$ cat src/rtl/opb_register_bank_ppc2simulink.sv
// OPB slave holding a bank of software-writable control registers for user
// logic. Writes land in shadow registers; with double buffering enabled they
// reach the user outputs only when a COMMIT write names them, so multi-word
// settings change atomically. User logic shares the OPB clock.
module opb_register_bank_ppc2simulink #(
    parameter logic [31:0] C_BASEADDR      = 32'h01000E00,
    parameter logic [31:0] C_HIGHADDR      = 32'h01000EFF,
    parameter int          C_OPB_AWIDTH    = 32,
    parameter int          C_OPB_DWIDTH    = 32,
    parameter int          C_NUM_REGS      = 8,
    parameter int          C_REG_WIDTH     = 32,
    parameter logic [31:0] C_RESET_VALUE   = 32'h0,
    parameter int          C_DOUBLE_BUFFER = 1
) (
    input  logic                              OPB_Clk,
    input  logic                              OPB_Rst,
    input  logic [0:31]                       OPB_ABus,
    input  logic [0:3]                        OPB_BE,
    input  logic [0:31]                       OPB_DBus,
    input  logic                              OPB_RNW,
    input  logic                              OPB_select,
    input  logic                              OPB_seqAddr,
    output logic [0:31]                       Sl_DBus,
    output logic                              Sl_xferAck,
    output logic                              Sl_errAck,
    output logic                              Sl_retry,
    output logic                              Sl_toutSup,
    output logic [C_NUM_REGS*C_REG_WIDTH-1:0] user_data_out,
    output logic [C_NUM_REGS-1:0]             user_update
);

    typedef enum logic [1:0] {S_IDLE, S_ACK, S_HOLD} state_t;

    localparam logic [C_REG_WIDTH-1:0] RST_V       = C_RESET_VALUE[C_REG_WIDTH-1:0];
    localparam logic [29:0]            WORD_COMMIT = 30'd32;  // offset 0x80
    localparam logic [29:0]            WORD_STATUS = 30'd33;  // offset 0x84

    state_t state_q, state_d;

    logic [31:0] abus;
    logic [31:0] dbus;
    logic [3:0]  be_v;      // be_v[k] enables value bits 8k+7:8k
    logic [31:0] lane_mask;
    logic [31:0] offset;
    logic        hit;
    logic [31:0] rd_word;

    logic [31:0] rdata_q, rdata_d;
    logic        op_wr_q, op_wr_d;
    logic [29:0] op_word_q, op_word_d;
    logic [31:0] op_mask_q, op_mask_d;
    logic [31:0] op_data_q, op_data_d;
    logic [31:0] commit_bits;
    logic [31:0] wr_word;

    logic [C_NUM_REGS-1:0][C_REG_WIDTH-1:0] shadow_q, shadow_d;
    logic [C_NUM_REGS-1:0][C_REG_WIDTH-1:0] active_q, active_d;
    logic [C_NUM_REGS-1:0]                  pending_q, pending_d;
    logic [C_NUM_REGS-1:0]                  update_q, update_d;
    logic [15:0]                            count_q, count_d;

    logic unused_ok;

    // OPB numbers bits MSB-first; the vectors below use value bit numbering.
    assign abus      = OPB_ABus;
    assign dbus      = OPB_DBus;
    assign be_v      = {OPB_BE[0], OPB_BE[1], OPB_BE[2], OPB_BE[3]};
    assign lane_mask = {{8{be_v[3]}}, {8{be_v[2]}}, {8{be_v[1]}}, {8{be_v[0]}}};
    assign offset    = abus - C_BASEADDR;
    assign hit       = OPB_select && (abus >= C_BASEADDR) && (abus <= C_HIGHADDR);

    assign commit_bits = op_data_q & op_mask_q;

    assign Sl_DBus       = rdata_q;
    assign Sl_xferAck    = (state_q == S_ACK);
    assign Sl_errAck     = 1'b0;
    assign Sl_retry      = 1'b0;
    assign Sl_toutSup    = 1'b0;
    assign user_data_out = active_q;
    assign user_update   = update_q;

    assign unused_ok = &{1'b0, OPB_seqAddr, offset[1:0], wr_word,
                         1'(C_OPB_AWIDTH), 1'(C_OPB_DWIDTH)};

    // Read mux: shadow registers, pending mask and commit count by word offset.
    always_comb begin
        rd_word = '0;
        for (int i = 0; i < C_NUM_REGS; i++) begin
            if (offset[31:2] == 30'(i)) begin
                rd_word = 32'(shadow_q[i]);
            end
        end
        if (offset[31:2] == WORD_COMMIT) begin
            rd_word = 32'(pending_q);
        end
        if (offset[31:2] == WORD_STATUS) begin
            rd_word = {16'h0000, count_q};
        end
    end

    // Slave FSM plus capture of the operation on the hit edge.
    always_comb begin
        state_d   = state_q;
        rdata_d   = '0;
        op_wr_d   = 1'b0;
        op_word_d = op_word_q;
        op_mask_d = op_mask_q;
        op_data_d = op_data_q;
        case (state_q)
            S_IDLE: begin
                if (hit) begin
                    state_d   = S_ACK;
                    rdata_d   = OPB_RNW ? rd_word : 32'h0;
                    op_wr_d   = !OPB_RNW;
                    op_word_d = offset[31:2];
                    op_mask_d = lane_mask;
                    op_data_d = dbus;
                end
            end
            S_ACK:   state_d = S_HOLD;
            S_HOLD:  state_d = S_IDLE;
            default: state_d = S_IDLE;
        endcase
    end

    // Register bank update: shadow write or commit, executed at the end of ACK.
    always_comb begin
        shadow_d  = shadow_q;
        active_d  = active_q;
        pending_d = pending_q;
        update_d  = '0;
        count_d   = count_q;
        wr_word   = '0;
        if (state_q == S_ACK && op_wr_q) begin
            for (int i = 0; i < C_NUM_REGS; i++) begin
                if (op_word_q == 30'(i)) begin
                    wr_word     = (32'(shadow_q[i]) & ~op_mask_q) | (op_data_q & op_mask_q);
                    shadow_d[i] = wr_word[C_REG_WIDTH-1:0];
                    if (C_DOUBLE_BUFFER != 0) begin
                        pending_d[i] = 1'b1;
                    end else begin
                        active_d[i] = wr_word[C_REG_WIDTH-1:0];
                        update_d[i] = 1'b1;
                    end
                end
            end
            if (op_word_q == WORD_COMMIT) begin
                count_d = count_q + 16'd1;
                if (C_DOUBLE_BUFFER != 0) begin
                    for (int i = 0; i < C_NUM_REGS; i++) begin
                        if (commit_bits[i]) begin
                            active_d[i]  = shadow_q[i];
                            pending_d[i] = 1'b0;
                            update_d[i]  = 1'b1;
                        end
                    end
                end
            end
        end
    end

    // Control and register state, cleared asynchronously.
    always_ff @(posedge OPB_Clk or posedge OPB_Rst) begin
        if (OPB_Rst) begin
            state_q   <= S_IDLE;
            rdata_q   <= '0;
            op_wr_q   <= 1'b0;
            shadow_q  <= {C_NUM_REGS{RST_V}};
            active_q  <= {C_NUM_REGS{RST_V}};
            pending_q <= '0;
            update_q  <= '0;
            count_q   <= '0;
        end else begin
            state_q   <= state_d;
            rdata_q   <= rdata_d;
            op_wr_q   <= op_wr_d;
            shadow_q  <= shadow_d;
            active_q  <= active_d;
            pending_q <= pending_d;
            update_q  <= update_d;
            count_q   <= count_d;
        end
    end

    // Captured address/lanes/data; only meaningful while op_wr_q is set.
    always_ff @(posedge OPB_Clk) begin
        op_word_q <= op_word_d;
        op_mask_q <= op_mask_d;
        op_data_q <= op_data_d;
    end

endmodule

$ cat config.mk
export PLATFORM = ihp-sg13g2
export DESIGN_NAME = opb_register_bank_ppc2simulink
export DESIGN_NICKNAME = d
export VERILOG_FILES = /design/src/rtl/opb_register_bank_ppc2simulink.sv
export SDC_FILE = /design/constraint.sdc
export NUM_CORES = 1
export LEC_CHECK = 0
export BUFFER_PORTS_ARGS = -buffer_cell sg13g2_buf_2
export CAP_MARGIN = 15
export CORE_MARGIN = 24
export CORE_UTILIZATION = 47
export CTS_CLUSTER_DIAMETER = 60
export DETAILED_ROUTE_END_ITERATION = 12
export GPL_ROUTABILITY_DRIVEN = 0
export GPL_TIMING_DRIVEN = 1
export PLACE_DENSITY = 0.78
export REMOVE_ABC_BUFFERS = 1
export SYNTH_ARGS = -nofsm -noshare
export SYNTH_HDL_FRONTEND = slang
export SYNTH_SLANG_ARGS = --single-unit
$ cat constraint.sdc
create_clock -name OPB_Clk -period 14.9 [get_ports OPB_Clk]
set_input_delay 1.49 -clock OPB_Clk [delete_from_list [all_inputs] [get_ports OPB_Clk]]
set_output_delay 1.49 -clock OPB_Clk [all_outputs]
set_load 0.02 [all_outputs]
==> results.py <==
metrics = {
    "run_status": {
        "status": "finished with violations",
        "violations": "max-fanout violations",
    },
    "global_routing": {
        "grt_pass1_wl_mm": 161,
        "grt_pass1_vias": 18600,
        "grt_max_degree": 17,
        "grt_usage_pct": 10.4,
        "overflow": 0,
        "antenna_found_initial": 0,
    },
    "clocking": {
        "cts_made_buffers": 105,
        "ctsLongestPathBuffers": 3,
        "insertion_delay_ps": 340,
        "cts.sinks": 645,
        "cts_resized": 0,
        "cts_tree": "done",
        "holdBufCountCts": 0,
        "postCtsSetupBuffers": 0,
        "cts_root_buf": "buf_16",
        "ctsHtreeMaxLevel": 4,
        "path_clk_slew_ps": 20,
    },
    "sta": {
        "setup_viol": 0,
        "fanout_violations": 1,
        "tightest_slew_ps": 878,
        "finalCritPeriodShare_pct": 28.1,
        "finalHoldViolCount": 0,
        "maxSlewHeadroom_pct": 65.0,
        "rsz0062_at_grt": "no",
        "fmax_mhz": 239,
        "period_needed_ps": 4190,
        "fin_ws_ps": 10710,
        "clock_skew_ps": 11.2,
        "slew_viol_final": 0,
        "setup-tns-final_ps": 0,
    },
    "critical_path": {
        "crit_path_cell_trace": "buf_2 -> or4_1 -> nor4_1 -> mux2_1 -> nand4_1 -> nor4_2 -> buf_1 -> buf_1 -> buf_1 -> a22oi_1 -> o21ai_1",
        "crit_top_cell": "buf_1",
        "endpoint_kind": "register",
        "cp_num_cells": 11,
        "startpoint_type": "input pin",
        "critPathKind": "in2reg",
        "ff2ff_path_depth": 10,
        "cp_slowest_stage_delay_ps": 700,
        "required_ps": 15110,
        "crit_arrival_ps": 4400,
        "path_delay_family": "simple AND/OR/NAND/NOR gates",
        "slowest_stage": "nand4_1",
        "cp_max_fo": 8,
        "worst-path-buf-inv": 4,
    },
    "floorplanning": {
        "die_x_um": 373,
        "rows": 85,
        "initial_utilization_pct": 47.5,
        "die-area_um2": 139000,
        "core_region_area_um2": 104000,
        "nWellTaps": 0,
        "die_h_um": 373,
        "ios": 373,
    },
    "layout": {
        "fin_util_pct": 56.1,
        "fin_nets": 2605,
        "drive_above_1_share_pct": 19.9,
        "syn2layout_area_growth_pct": 18.1,
        "diodes": 0,
    },
    "power": {
        "power_uw": 4120,
        "power_leakage_uw": 3.34,
        "combPwrFrac_pct": 1.4,
        "vdd_drop_max_mv": 1.33,
        "power.internal_uw": 3530,
        "swShare_pct": 14.2,
        "p_per_area_nw_per_um2": 70.4,
        "clockPowerShare_pct": 41.7,
        "seq_power_share_pct": 56.9,
        "p_sw_uw": 585,
    },
    "placed_design": {
        "place.detailed.hpwl_mm": 87.9,
        "port_buffers": 366,
        "place_ws_ps": 10330,
    },
    "synthesis": {
        "synth_top_area_cell": "dfrbpq_1",
        "ys_ff_latch": 645,
        "synthTopCellsByArea": "dfrbpq_1 (64%), mux2_1 (21%), a22oi_1 (1.7%), buf_1 (1.7%), buf_8 (1.6%)",
        "ys_warn_count": 1,
        "yosysUniqueCellTypes": 35,
        "ys_seq_area_share_pct": 63.8,
        "syn_area_per_cell_um2": 25.4,
        "synthCells": 1951,
        "synth.top_cell.area_share_pct": 63.8,
        "syn_area_um2": 49500,
    },
    "routing": {
        "vias": 17600,
        "drt-vias-per-instance": 6.90,
        "wl_metal2_mm": 57.9,
        "drt_iter0_drc": 1127,
        "drc_errors": 0,
        "totalWireLength_mm": 113,
        "metal4WireLength_mm": 3.65,
        "route.metal3.wl_mm": 51.4,
        "drt-pass1-iter-count": 5,
        "wl_per_cell_um": 44.2,
        "ant_nets": 0,
    },
    "min_path": {
        "hold-path-cell-count": 1,
        "hold_path_class": "reg2reg",
    },
    "run": {
        "maxCapViolCount": 0,
    },
}
-- cell usage in the layout (no fill, tap or decap), types with 43 or more instances in the layout --
master	netlist	routed
dfrbpq_1	645	645
mux2_1	584	584
buf_2	45	366
buf_1	115	239
buf_16	0	118
a22oi_1	78	78
tiehi	1	66
nand2_1	61	61
nor2_1	48	48
and2_1	43	43
-- registers in the layout, summed over array words and instances, names as in the netlist --
register,flops
user_data_out,256
op_wr_q,1
user_update,8
op_data_q,32
pending_q,8
state_q,2
shadow_q,256
count_q,16
op_mask_q,4
op_word_q,30
Sl_DBus,32
-- power groups by stage --
stage          sequential (µW)  combinational [µW]  clock (µW)
2_1_floorplan             2420                26.9           0
3_5_place_dp              2360                56.0           0
6_report                  2340                57.1        1720
5_1_grt                   2340                62.2        1780
4_1_cts                   2340                56.3        1720
3_3_place_gp              2360                54.2           0
-- worst register-to-register path, stage delays in order (launching register included) --
cell and delay [ps]:
dfrbpq_1 180, nor4_1 190, nand3_1 200, nor4_2 230
and2_1 270, and2_1 280, and2_1 360, buf_1 320
buf_1 310, buf_1 300, mux2_1 220
-- cells by family (layout without fill, tap and decap cells) --
kind of cell / Yosys count / in the layout / synth area share, %
buf+inv: 218 / 758 / 4.47
xor+xnor: 17 / 17 / 0.498
other cells: 2 / 69 / 0.0293
flops: 645 / 645 / 63.8
compound gates: 173 / 173 / 3.87
mux: 586 / 586 / 21.5
simple gates: 310 / 310 / 5.80
-- cells in the mapped netlist (all sizes together) --
| master | instances |
|---|---|
| or4 | 1 |
| or3 | 9 |
| tiehi | 1 |
| nor4 | 22 |
| nand4 | 23 |
| mux2 | 584 |
| and3 | 19 |
| o21ai | 27 |
| mux4 | 2 |
| a21oi | 22 |
| a21o | 24 |
| a221oi | 22 |
| buf | 198 |
| nor2b | 11 |
| xnor2 | 15 |
| nand3b | 1 |
| nand2 | 61 |
| nand3 | 35 |
| nor2 | 48 |
| tielo | 1 |
| and4 | 2 |
| nor3 | 25 |
| or2 | 2 |
| xor2 | 2 |
| dfrbpq | 645 |
| and2 | 43 |
| inv | 20 |
| a22oi | 78 |
| nand2b | 8 |
-- final cells by class --
type | instances | area, µm²
fillers | 5021 | 45700
flip-flops and latches | 645 | 31600
multi-input cells | 1086 | 15700
clock buffers | 123 | 5470
repair buffers | 605 | 5050
tie cells | 69 | 501
inverters | 20 | 111
clock inverters | 10 | 68.9
-- path summary, 6_finish.rpt --
kind | slack, ps | to | startpoint
max | 10710 | Sl_DBus[6]$_DFF_PP0_ | OPB_ABus[17]
min | 270 | op_word_q[7]$_DFFE_PP_ | op_word_q[7]$_DFFE_PP_
max reg2reg | 11940 | user_data_out[127]$_DFFE_PP0P_ | op_word_q[9]$_DFFE_PP_
min reg2reg | 270 | op_word_q[7]$_DFFE_PP_ | op_word_q[7]$_DFFE_PP_
max in group asynchronous | 11460 | shadow_q[118]$_DFFE_PP0P_ | OPB_Rst
min in group asynchronous | 1430 | state_q[1]$_DFFE_PP0P_ | OPB_Rst
-- layer usage --
layer   part of all wire (%)  vias to the layer above  GRT usage, %
Metal5                  0.11                        -             0
Metal4                   3.2                       14         0.143
Metal3                    45                      537          16.9
Metal2                    51                     8521          25.2
Metal1                     -                     8573             -
-- stage by stage --
stage | cell area (µm²) | hold slack [ps] | instances
floorplan | 47900 | 240 | 1820
global placement | 53000 | 258 | 2425
detailed placement | 53000 | 260 | 2425
CTS | 58500 | 268 | 2558
global route | 58500 | 278 | 2558
finish | 58500 | 270 | 2558
Power figures use the tool's default switching activity.
